--- config.mk ---
export PLATFORM = asap7
export DESIGN_NAME = div_unit
export DESIGN_NICKNAME = d
export VERILOG_FILES = /design/src/rtl/core_pkg.sv /design/src/rtl/div_unit.sv
export SDC_FILE = /design/constraint.sdc
export NUM_CORES = 1
export LEC_CHECK = 0
export ABC_AREA = 1
export CELL_PAD_IN_SITES_DETAIL_PLACEMENT = 1
export CELL_PAD_IN_SITES_GLOBAL_PLACEMENT = 1
export CORE_MARGIN = 1
export CORE_UTILIZATION = 55
export CORNER = BC
export DETAILED_ROUTE_END_ITERATION = 10
export DONT_BUFFER_PORTS = 1
export GPL_ROUTABILITY_DRIVEN = 0
export PLACE_DENSITY_LB_ADDON = 0.1
export SYNTH_ARGS = -nofsm -noshare
export SYNTH_HDL_FRONTEND = slang
export SYNTH_SLANG_ARGS = --single-unit
--- constraint.sdc ---
# times in ps, capacitances in fF
create_clock -name clk_i -period 940 [get_ports clk_i]
set_input_delay 141 -clock clk_i [delete_from_list [all_inputs] [get_ports clk_i]]
set_output_delay 141 -clock clk_i [all_outputs]
set_load 2 [all_outputs]
--- src/rtl/core_pkg.sv ---
// core_pkg: shared core typedefs used by the execute-stage units.
//   mul_op_e    - multiply/divide operation selector from the decoded ctrl bus
//   reg_add_e   - destination register tag (x0..x31, NO_REG when no write)
//   div_state_e - state encoding of the iterative divider
//   DIV_ITER    - quotient bits produced by the divider, one per cycle
//   neg_if()    - conditional two's complement negation helper
package core_pkg;

  typedef enum logic [3:0] {
    MUL_MUL    = 4'd0,
    MUL_MULH   = 4'd1,
    MUL_MULHSU = 4'd2,
    MUL_MULHU  = 4'd3,
    MUL_DIV    = 4'd4,
    MUL_DIVU   = 4'd5,
    MUL_REM    = 4'd6,
    MUL_REMU   = 4'd7,
    MUL_NONE   = 4'd15
  } mul_op_e;

  typedef enum logic [5:0] {
    REG_X0 = 6'd0, REG_X1, REG_X2, REG_X3, REG_X4, REG_X5, REG_X6, REG_X7,
    REG_X8, REG_X9, REG_X10, REG_X11, REG_X12, REG_X13, REG_X14, REG_X15,
    REG_X16, REG_X17, REG_X18, REG_X19, REG_X20, REG_X21, REG_X22, REG_X23,
    REG_X24, REG_X25, REG_X26, REG_X27, REG_X28, REG_X29, REG_X30, REG_X31,
    NO_REG = 6'd63
  } reg_add_e;

  typedef enum logic [1:0] {
    DIV_IDLE = 2'd0,
    DIV_CALC = 2'd1,
    DIV_DONE = 2'd2
  } div_state_e;

  localparam int DIV_ITER = 32;

  // Two's complement negate when n is set (wraps modulo 2^32).
  function automatic logic [31:0] neg_if(input logic n, input logic [31:0] x);
    return n ? -x : x;
  endfunction

endpackage

--- src/rtl/div_unit.sv ---
// div_unit: iterative radix-2 restoring divider for DIV/DIVU/REM/REMU.
//   clk_i/rst_i         clock (rising) and asynchronous active-high reset
//   valid_i/ready_o     request handshake; ready_o high only while idle
//   op_i, rs1_i, rs2_i  operation, dividend, divisor (sampled on accept only)
//   rd_i                destination tag carried through to rd_o
//   kill_i              pipeline flush: drops any operation in flight
//   valid_o/ready_i     result handshake; result_o/rd_o held under backpressure
//   result_o, rd_o      quotient or remainder, and its destination tag
module div_unit
  import core_pkg::*;
#(
  parameter int XLEN      = 32,
  parameter bit FAST_SPEC = 1'b1
) (
  input  logic            clk_i,
  input  logic            rst_i,
  input  logic            valid_i,
  output logic            ready_o,
  input  mul_op_e         op_i,
  input  logic [XLEN-1:0] rs1_i,
  input  logic [XLEN-1:0] rs2_i,
  input  reg_add_e        rd_i,
  input  logic            kill_i,
  output logic            valid_o,
  input  logic            ready_i,
  output logic [XLEN-1:0] result_o,
  output reg_add_e        rd_o
);

  localparam logic [XLEN-1:0] INT_MIN = {1'b1, {(XLEN-1){1'b0}}};

  div_state_e      state_q, state_d;
  logic [5:0]      cnt_q, cnt_d;
  logic [XLEN-1:0] quo_q, quo_d;
  logic [XLEN:0]   rem_q, rem_d;
  logic [XLEN-1:0] dvsr_q, dvsr_d;
  mul_op_e         op_q, op_d;
  reg_add_e        rd_q, rd_d;
  logic            sgn_quo_q, sgn_quo_d;
  logic            sgn_rem_q, sgn_rem_d;
  logic [XLEN-1:0] result_q, result_d;

  logic            is_div_op, in_signed, in_rem, div_zero, ovf, accept;
  logic [XLEN-1:0] abs_a, abs_b, fast_res;
  logic [XLEN:0]   rem_sh, rem_step;
  logic [XLEN-1:0] quo_step;
  logic            fits, out_rem;

  // Request decode, operand magnitudes and one restoring division step.
  always_comb begin
    is_div_op = op_i inside {MUL_DIV, MUL_DIVU, MUL_REM, MUL_REMU};
    in_signed = (op_i == MUL_DIV) || (op_i == MUL_REM);
    in_rem    = (op_i == MUL_REM) || (op_i == MUL_REMU);
    div_zero  = (rs2_i == '0);
    ovf       = in_signed && (rs1_i == INT_MIN) && (&rs2_i);
    accept    = valid_i && (state_q == DIV_IDLE) && !kill_i && is_div_op;
    abs_a     = (in_signed && rs1_i[XLEN-1]) ? -rs1_i : rs1_i;
    abs_b     = (in_signed && rs2_i[XLEN-1]) ? -rs2_i : rs2_i;
    // Only reached for div-by-zero or signed overflow.
    if (div_zero) begin
      fast_res = in_rem ? rs1_i : '1;
    end else begin
      fast_res = in_rem ? '0 : INT_MIN;
    end
    // Shift the next dividend bit into the remainder, subtract if it fits.
    rem_sh   = {rem_q[XLEN-1:0], quo_q[XLEN-1]};
    fits     = (rem_sh >= {1'b0, dvsr_q});
    rem_step = fits ? (rem_sh - {1'b0, dvsr_q}) : rem_sh;
    quo_step = {quo_q[XLEN-2:0], fits};
    out_rem  = (op_q == MUL_REM) || (op_q == MUL_REMU);
  end

  // Next-state and datapath update for the divider FSM.
  always_comb begin
    state_d   = state_q;
    cnt_d     = cnt_q;
    quo_d     = quo_q;
    rem_d     = rem_q;
    dvsr_d    = dvsr_q;
    op_d      = op_q;
    rd_d      = rd_q;
    sgn_quo_d = sgn_quo_q;
    sgn_rem_d = sgn_rem_q;
    result_d  = result_q;
    if (kill_i) begin
      state_d  = DIV_IDLE;
      cnt_d    = 6'd0;
      rd_d     = NO_REG;
      result_d = '0;
    end else begin
      case (state_q)
        DIV_IDLE: begin
          if (accept) begin
            op_d = op_i;
            rd_d = rd_i;
            if (FAST_SPEC && (div_zero || ovf)) begin
              state_d  = DIV_DONE;
              result_d = fast_res;
            end else begin
              state_d   = DIV_CALC;
              cnt_d     = 6'd0;
              quo_d     = abs_a;
              rem_d     = '0;
              dvsr_d    = abs_b;
              // A zero divisor must yield all-ones, so never negate it.
              sgn_quo_d = in_signed && (rs1_i[XLEN-1] ^ rs2_i[XLEN-1]) && !div_zero;
              sgn_rem_d = in_signed && rs1_i[XLEN-1];
            end
          end else begin
            state_d = DIV_IDLE;
          end
        end
        DIV_CALC: begin
          rem_d = rem_step;
          quo_d = quo_step;
          if (cnt_q == 6'(DIV_ITER - 1)) begin
            state_d  = DIV_DONE;
            cnt_d    = 6'd0;
            // Sign fixup folded into the last step so DONE presents the result.
            result_d = out_rem ? neg_if(sgn_rem_q, rem_step[XLEN-1:0])
                               : neg_if(sgn_quo_q, quo_step);
          end else begin
            cnt_d = cnt_q + 6'd1;
          end
        end
        DIV_DONE: begin
          if (ready_i) begin
            state_d  = DIV_IDLE;
            rd_d     = NO_REG;
            result_d = '0;
          end else begin
            state_d = DIV_DONE;
          end
        end
        default: begin
          state_d  = DIV_IDLE;
          rd_d     = NO_REG;
          result_d = '0;
        end
      endcase
    end
  end

  // State and datapath registers.
  always_ff @(posedge clk_i or posedge rst_i) begin
    if (rst_i) begin
      state_q   <= DIV_IDLE;
      cnt_q     <= 6'd0;
      quo_q     <= '0;
      rem_q     <= '0;
      dvsr_q    <= '0;
      op_q      <= MUL_NONE;
      rd_q      <= NO_REG;
      sgn_quo_q <= 1'b0;
      sgn_rem_q <= 1'b0;
      result_q  <= '0;
    end else begin
      state_q   <= state_d;
      cnt_q     <= cnt_d;
      quo_q     <= quo_d;
      rem_q     <= rem_d;
      dvsr_q    <= dvsr_d;
      op_q      <= op_d;
      rd_q      <= rd_d;
      sgn_quo_q <= sgn_quo_d;
      sgn_rem_q <= sgn_rem_d;
      result_q  <= result_d;
    end
  end

  assign ready_o  = (state_q == DIV_IDLE);
  assign valid_o  = (state_q == DIV_DONE);
  assign result_o = result_q;
  assign rd_o     = rd_q;

endmodule

==> Word-level counts from Yosys, hierarchy flattened <==
Cells that the tools add are included.
{ "word_totals": {"latch_bits": 0, "n_memories": 0, "romBits": 0, "reg_bits": 148, "output_inout_bits": 40, "ramBits": 0, "wordCells": 101} }
{ "op_classes": {"add_sub_neg": 6, "n_shift": 0, "n_eq_ne": 18, "n_bitwise": 3, "mux": 36, "div": 0, "magnitude_cmp": 1, "n_mul": 0, "reduce_logical": 27} }
{ "ops": {"columns": ["op", "count"], "rows": [
  ["two-way mux 32 bit", 18],
  ["negator 32 bit", 4],
  ["one-hot mux 32 bit (2 select lines)", 2],
  ["one-hot mux 32 bit (3 select lines)", 1],
  ["two-way mux 6 bit", 7],
  [">= comparator 33 x 32 -> 1 bit", 1],
  ["== test 32 bit (second input constant)", 1],
  ["logical NOT 32 bit", 1],
  ["AND reduction 32 bit", 1],
  ["subtractor 32 bit", 1],
  ["== test 4 x 3 -> 1 bit (second input constant)", 6],
  ["one-hot mux 6 bit (3 select lines)", 1],
  ["one-hot mux 6 bit (2 select lines)", 1],
  ["AND reduction 4 bit", 3],
  ["two-way mux 2 bit", 5],
  ["logical AND 1 bit", 9],
  ["AND reduction 3 bit", 3],
  ["adder 6 x 1 -> 6 bit (second input constant)", 1],
  ["== test 6 x 5 -> 1 bit (second input constant)", 1],
  ["inequality test 3 x 1 -> 1 bit (second input constant)", 2],
  ["inequality test 3 bit (second input constant)", 2],
  ["one-hot mux 2 bit (3 select lines)", 1],
  ["logical OR 1 bit", 4],
  ["inequality test 2 bit (second input constant)", 2],
  ["other kinds (11)", 13]
]} }

==> Longest topological paths before layout <==
Gate-level depths: netlist (run 1).
{ "logic_depth": {"ltp_word": 9, "mapped_depth": 25} }

==> Worst setup path after synthesis (run 1) <==
Ideal clock, no wire load.
{ "synth_path": {"path_type": "input-to-reg", "startpoint": "input rs2_i[1]", "endpoint": "register quo_q[22]", "arrival_time_ps": 461.2, "path_stages": 17, "path_slack_ps": 463.3, "cell_sequence": "INVx1 > AND3x1 > AND3x1 > AND2x2 > AND3x1 > AND2x2 > AND3x4 > NAND2x2 > NOR2x2 > AND3x1 > AND2x2 > AOI21x1 > AOI21x1 > NOR2x1 > BUFx6f > BUFx3 > OAI21x1"} }
{ "synth_via": {"elab_chain_cells": 5, "word_cells_on_any_way": 6, "cone_classes": "1 x eq/ne; 5 x reduce/logical"} }
{ "synth_rtl": {"columns": ["element", "line", "rtl"], "rows": [
  ["from (decl)", "div_unit.sv:21", "input logic [XLEN-1:0] rs2_i,"],
  ["AND reduction 32 bit", "div_unit.sv:55", "ovf = in_signed && (rs1_i == INT_MIN) && (&rs2_i);"],
  ["logical AND 1 bit", "div_unit.sv:55", null],
  ["logical OR 1 bit *", "div_unit.sv:96", "if (FAST_SPEC && (div_zero || ovf)) begin"],
  ["inequality test 2 bit (no line) *", null, null],
  ["AND reduction 4 bit (no line) *", null, null],
  ["to (signal assigned)", "div_unit.sv:160", "quo_q <= quo_d;"],
  ["to (decl)", "div_unit.sv:34", "logic [XLEN-1:0] quo_q, quo_d;"]
]} }
Every way passes the cells marked *; elsewhere a longest branch is shown, timed or not.
A chain may end at the register's enable or synchronous reset.

==> Final worst setup path (run 1) <==
{ "layout_path": {"startpoint": "input rs1_i[1]", "endpoint": "register quo_q[11]"} }
{ "layout_via": {"elab_chain_cells": 6, "word_cells_on_any_way": 11, "cone_classes": "1 x add/sub; 2 x eq/ne; 4 x mux; 4 x reduce/logical"} }
{ "layout_rtl": {"columns": ["element", "line", "rtl"], "rows": [
  ["from (decl)", "div_unit.sv:20", "input logic [XLEN-1:0] rs1_i,"],
  ["parallel branches: the longest is 6 deep, another holds negator 32 bit", null, null]
]} }
Several ways; the timed one is not identified. The select of a mux whose other input is x is not followed.

==> results of run 1 <==
-- path summary, 6_finish.rpt --
kind,startpoint,to,slack (ps),depth (start not counted)
max,rs1_i[1],quo_q[11]$_DFFE_PP0P_,281,18
min,op_q[2]$_DFFE_PP1P_,op_q[2]$_DFFE_PP1P_,38,1
max reg2reg,state_q[0]$_DFFE_PP0P_,result_o[8]$_DFFE_PP0P_,407,10
min reg2reg,op_q[2]$_DFFE_PP1P_,op_q[2]$_DFFE_PP1P_,38,1
max in group asynchronous,rst_i,op_q[3]$_DFFE_PP1P_,706,2
min in group asynchronous,rst_i,result_o[5]$_DFFE_PP0P_,85,1
-- kinds of logic after synthesis --
| kind of cell | after synthesis | synth area share, % |
|---|---|---|
| AO/OA/AOI/OAI | 614 | 28.6 |
| buffers and inverters | 400 | 9.23 |
| adder cells (fa/ha/maj) | 2 | 0.139 |
| AND/OR/NAND/NOR | 772 | 30.8 |
| other | 1 | 0.0182 |
| flip-flops | 147 | 23.1 |
| XOR/XNOR | 121 | 8.08 |
-- metal layers --
metal,part of all wire [%],vias to the layer above
M1,-,6684
M2,38,10300
M3,50,1001
M4,9.9,97
M5,1.8,2
M6,0,0
M7,0,-
-- stage by stage --
stage / area [µm²] / worst slack (ps) / std cells
finish: 250 / 281 / 2308
global route: 250 / 278 / 2308
CTS: 250 / 319 / 2308
detailed placement: 244 / 253 / 2276
global placement: 244 / 267 / 2275
floorplan: 247 / 408 / 2203
-- cells in the mapped netlist (all sizes together) --
cell / count
OAI21: 173
INV: 309
OA21: 57
BUF: 91
OR5: 6
XOR2: 91
OA22: 13
OR4: 2
AO22: 4
AND2: 64
AND5: 11
OR3: 4
AOI21: 152
NAND2: 308
NOR3: 9
XNOR2: 30
OAI22: 52
AOI22: 7
AO32: 6
FA: 1
TIEHI: 1
AND4: 10
AO21: 146
NOR2: 263
AND3: 77
NAND3: 16
DFFASRHQN: 147
AOI211: 1
OA211: 3
MAJ: 1
OR2: 2
-- power by group through the flow --
stage                     logic (mW)  clock network, mW  registers, mW
final                           1.75              0.241          0.401
after global routing            1.81              0.252          0.406
after CTS                       1.74              0.244          0.400
after detailed placement        1.73                  0          0.405
after global placement          1.72                  0          0.402
after floorplan                 1.63                  0          0.354
-- registers in the layout, indices dropped and copies added, names as in the netlist, 2 cells and up --
| name | cells |
|---|---|
| op_q | 3 |
| cnt_q | 6 |
| state_q | 2 |
| result_o | 32 |
| rd_o | 6 |
| dvsr_q | 32 |
| rem_q | 32 |
| quo_q | 32 |
-- cell usage in the layout (no fill, tap or decap), types with 17 or more instances in the layout --
cell type | netlist | routed
AND2x2 | 60 | 60
XNOR2x2 | 30 | 30
XOR2x2 | 87 | 87
NOR2x1 | 241 | 240
NAND2x1 | 268 | 268
INVx1 | 290 | 289
NAND2x2 | 40 | 40
TIEHIx1 | 1 | 147
NOR2x2 | 22 | 23
OA21x2 | 57 | 57
INVx2 | 17 | 17
AND3x1 | 74 | 74
OAI22x1 | 52 | 52
AOI21x1 | 152 | 152
DFFASRHQNx1 | 147 | 147
AO21x1 | 146 | 146
OAI21x1 | 173 | 173
-- final cells by class --
class	count	area (µm²)	area share [%]
clock buffers	23	4.43	1.77
tie cells	147	6.43	2.57
flip-flops and latches	147	55.7	22.3
repair buffers	10	1.05	0.420
multi-input cells	1509	163	65.2
inverters	309	13.9	5.55
clock inverters	9	1.02	0.408
well taps	154	4.49	1.80
-- worst register-to-register path, delay by kind of cell (launching register included) --
family                 cells  stage delay [ps]
AOI/OAI and AO/OA          3               80
buffers and inverters      4              152
and+or+nand+nor            3              231
DFF                        1               52
==> results_dict.tcl, run 1 <==
set metrics [dict create \
    dpl.hpwl_mm 5.07 \
    critical-path-top-delay-family "simple AND/OR/NAND/NOR gates" \
    period_share_pct 70.1 \
    crit_type "in2reg" \
    p_clk_share_pct 10.1 \
    cp-start-kind "primary input" \
    p_comb_share_pct 73.1 \
    cts_root_buf "BUFx4" \
    dr_wl_m4_um 623 \
    hold_buffers 0 \
    seqPwrFrac_pct 16.8 \
    setup_violations 0 \
    ys_seq_area_share_pct 23.1 \
    dr.pass1.iters 4 \
    grtUsageTotal_pct 14.4 \
    cpPeakStageDelay_ps 84 \
    clock_skew_ps 6.09 \
    die_y_um 22.9 \
    synth_cell_types 44 \
    synth_area_per_cell_um2 0.117 \
    cts_buffers 17 \
    end_kind "flop" \
    m4_usage_pct 4.12 \
    clockBufferDepth 2 \
    worstPathMaxFanout 40 \
    die_x_um 22.9 \
    grtUsagem2_pct 34.0 \
    synth_warnings 1 \
    m3_length_mm 3.15 \
    slowest_stage "NOR2x2" \
    hold_slack_ps 38.2 \
    grt_pass1_vias 16700 \
    grt_max_degree 57 \
    cts.sinks 147 \
    synth_seq_cells 147 \
    layout_min_cycle_time_ps 659 \
    start_util_pct 55.6 \
    drive_above_1_share_pct 17.9 \
    ir_drop_mv 3.89 \
    postCtsSetupBuffers 0 \
    grt_busiest_layer "M2" \
    drc 0 \
    net-switching-power_mw 1.34 \
    num_vias 18100 \
    crit_chain "NOR2x1 > AND2x2 > AND3x4 > AND3x4 > NAND2x1 > NOR2x1 > AND3x1 > AND3x1 > AND2x4 > NAND2x2 > NOR2x2 > AND3x1 > AOI21x1 > AOI21x1 > NOR2x2 > BUFx3 > NAND2x1 > OAI21x1" \
    slew_headroom_pct 18.0 \
    die-area_um2 525 \
    synth_top_area_share_pct 23.1 \
    cp.required_ps 995 \
    rows 77 \
    port_buffers 0 \
    critPathArrivalTime_ps 714 \
    wire_per_inst_um 2.73 \
    viasPerCell 7.85 \
    clkTransAtPathRegs_ps 12 \
    cap_viol_max_count 0 \
    dr.first_iter.drc_count 326 \
    synth_area_um2 241 \
    maxSlewViolCount 0 \
    ios 119 \
    power.share.switching_pct 56.3 \
    powerDensity_mw_per_mm2 9550 \
    grt_pass1_wl_mm 9.42 \
    cts_resized 0 \
    areaGrowthSynthToFinish_pct 3.77 \
    drt_wl_total_mm 6.30 \
    fmax_mhz 1520 \
    synth_area_leaders "DFFASRHQNx1 (23%), NAND2x1 (9.7%), NOR2x1 (8.8%)" \
    core-area_um2 433 \
    yosysTopAreaCell "DFFASRHQNx1" \
    htree_num_levels 4 \
    hold_class "reg2reg" \
    syn_inst 2057 \
    power.leakage_nw 138 \
    n_antenna_cell 0 \
    p_int_mw 1.04 \
    cp_common_cell "AND3x1" \
    final_core_util_pct 57.7 \
    cts_tree "built" \
    ant_nets 0 \
    tightest_slew_ps 263 \
    gr-total-overflow 0 \
    status "finished clean" \
    grtUsagem3_pct 29.6 \
    finalHoldViolations 0 \
    timing.setup.tns_ps 0 \
    finalNetCount 2221 \
    wl_m2_mm 2.41 \
    worstSkewPairLatency_ps 69 \
    num-fill-cells 3344 \
    p_total_mw 2.39 \
    rsz0062_at_grt "no" \
    critPathBufInv 1 \
]
(Power assumes the default switching activity.)
==> inputs of run 2 (changes only) <==
Settings changed: ABC_AREA 1 to 0, CORE_UTILIZATION 55 to 52.
Clock period 940 ps to 670 ps, I/O delays scaled along.
==> results_dict.tcl, run 2 <==
set metrics [dict create \
    die_y_um 22.0 \
    synthArstFlopShare_pct 100 \
    cts_buffers 17 \
    syn_inst 1619 \
    crit_chain "XNOR2x2 > AND4x1 > AND3x1 > AND4x1 > NOR3x1 > NAND2x1 > OA21x2 > XNOR2x2 > AND4x1 > AND4x1 > AND4x1 > OA21x2 > OA31x2 > AO221x1" \
    worstSkewPairLatency_ps 67 \
    die_x_um 22.0 \
    grt_max_degree 63 \
    r2r_slack_ps 126 \
    m3_length_mm 2.66 \
    slowest_stage "NAND2x1" \
    viasPerCell 8.70 \
    die-area_um2 486 \
    hold_class "in2reg" \
    period_share_pct 81.2 \
    wl_m2_mm 2.09 \
    cts_resized 0 \
    power.share.switching_pct 42.6 \
    wire_per_inst_um 2.92 \
    drive_above_1_share_pct 34.1 \
    crit_type "reg2reg" \
    port_buffers 0 \
    ios 119 \
    r2r_start "rem_q[14]$_DFFE_PP0P_" \
    postCtsSetupBuffers 0 \
    p_comb_share_pct 64.4 \
    ir_drop_mv 3.17 \
    slew_headroom_pct 24.4 \
    n_antenna_cell 0 \
    critPathArrivalTime_ps 595 \
    place_area_um2 214 \
    power.leakage_nw 135 \
    hp-start "kill_i" \
    synth_area_leaders "DFFASRHQNx1 (27%), XNOR2x2 (10%), AO21x1 (6.2%)" \
    clock_skew_ps 4.90 \
    p_clk_share_pct 13.5 \
    cts.sinks 147 \
    cpPeakStageDelay_ps 61 \
    drc 0 \
    cp-start-kind "flop" \
    synth_warnings 1 \
    layout_min_cycle_time_ps 544 \
    final_core_util_pct 55.6 \
    fin_ws_ps 126 \
    drt_wl_total_mm 5.43 \
    cts_tree "built" \
    clockBufferDepth 2 \
    yosysTopAreaCell "DFFASRHQNx1" \
    maxSlewViolCount 0 \
    areaGrowthSynthToFinish_pct 4.89 \
    hold_buffers 0 \
    rows 73 \
    core-area_um2 394 \
    finalNetCount 1782 \
    place_ws_ps 84.4 \
    p_int_mw 1.48 \
    dr_wl_m4_um 553 \
    dpl.hpwl_mm 4.19 \
    layout_common_cells "AO21x1 (148), DFFASRHQNx1 (147), TIEHIx1 (147), XNOR2x2 (130), INVx1 (119)" \
    crit_start "rem_q[14]$_DFFE_PP0P_" \
    yosys_most_used_dff "DFFASRHQNx1" \
    fmax_mhz 1840 \
    finalHoldViolations 0 \
    synth_seq_cells 147 \
    grt_pass1_wl_mm 8.19 \
    seqPwrFrac_pct 22.2 \
    start_util_pct 53.0 \
    ys_seq_area_share_pct 26.7 \
    cp_common_cell "AND4x1" \
    tightest_slew_ps 242 \
    cts_root_buf "BUFx4" \
    htree_num_levels 4 \
    timing.setup.tns_ps 0 \
    status "finished clean" \
    synth_area_per_cell_um2 0.129 \
    cap_viol_max_count 0 \
    net-switching-power_mw 1.10 \
    synth_area_um2 209 \
    worstPathMaxFanout 18 \
    synth_common_cells "AO21x1 (148), DFFASRHQNx1 (147), XNOR2x2 (130)" \
    synth_cell_types 44 \
    num-fill-cells 2838 \
    rsz0062_at_grt "no" \
    ant_nets 0 \
    final_area_um2 219 \
    p_total_mw 2.58 \
    grtUsageTotal_pct 13.4 \
    synth.most_common_cell "AO21x1" \
    dr.first_iter.drc_count 400 \
    cp.required_ps 721 \
    powerDensity_mw_per_mm2 11800 \
    grt_pass1_vias 14600 \
    end_kind "flop" \
    clkTransAtPathRegs_ps 14 \
    setup_violations 0 \
    num_vias 16200 \
    dr.pass1.iters 4 \
    gr-total-overflow 0 \
    final_common_cell "AO21x1" \
    synth_top_area_share_pct 26.7 \
]
==> run 2: cell count changes after synthesis, sizes merged, moves of 53 or more <==
cell	change
OR3	+83
NAND2	-197
INV	-189
NOR2	-241
OA21	+53
AOI21	-93
OA211	+97
XNOR2	+100
OAI21	-145
==> run 2: critical path, delay by kind of cell, from the launching register on <==
family	cells	cell delay, ps
xor+xnor	2	59
compound gates	4	89
flops	1	61
simple gates	8	308
==> run 2: final timing paths <==
kind                                                 end  cells past startpoint
worst max-delay path            result_o[26]$_DFFE_PP0P_                     14
worst max register to register  result_o[26]$_DFFE_PP0P_                     14
min in group asynchronous          dvsr_q[3]$_DFFE_PP0P_                      1
worst min register to register  result_o[13]$_DFFE_PP0P_                      1
max in group asynchronous            rd_o[3]$_DFFE_PP1P_                      2
worst min-delay path                cnt_q[3]$_DFFE_PP0P_                      1
==> run 2: routing by layer <==
metal | part of all wire [%] | up-vias | global-route usage, %
M7 | 0 | - | 0
M2 | 38 | 9248 | 31.7
M1 | - | 5869 | -
M3 | 49 | 973 | 27.1
M5 | 2.2 | 3 | 2.90
M6 | 0.018 | 0 | 0
M4 | 10 | 97 | 3.36
==> run 2: area by class of cell <==
class	instances	area, µm²	share of cell area [%]
clock buffer	26	4.97	2.27
clock inverter	6	0.452	0.206
inverter	120	5.28	2.41
multi-input combinational	1259	141	64.3
sequential	147	55.7	25.5
tap	146	4.26	1.94
tie	147	6.43	2.94
timing repair buffer	10	1.11	0.506
==> run 2: cells by family (layout without fill, tap and decap cells) <==
family          after synthesis  in the layout  synth area share (%)
xor+xnor                    174            174                  13.4
buf+inv                     212            162                  5.90
compound gates              563            563                  30.7
simple gates                515            515                  22.8
fa+ha+maj                     7              7                 0.475
flops                       147            147                  26.7
other cells                   1            147                0.0210
==> run 2: metrics by stage <==
step	hold slack (ps)	cells
after floorplan	37.2	1765
after global placement	38.7	1829
final	25.8	1861
after global routing	22.7	1861
after CTS	23.8	1861
after detailed placement	38.9	1829
==> run 2: power groups by stage <==
| stage | logic (mW) | registers [mW] | clock network, mW |
|---|---|---|---|
| after floorplan | 1.53 | 0.517 | 0 |
| after global placement | 1.63 | 0.573 | 0 |
| after detailed placement | 1.65 | 0.575 | 0 |
| after CTS | 1.65 | 0.569 | 0.351 |
| after global routing | 1.72 | 0.580 | 0.361 |
| final | 1.66 | 0.572 | 0.348 |
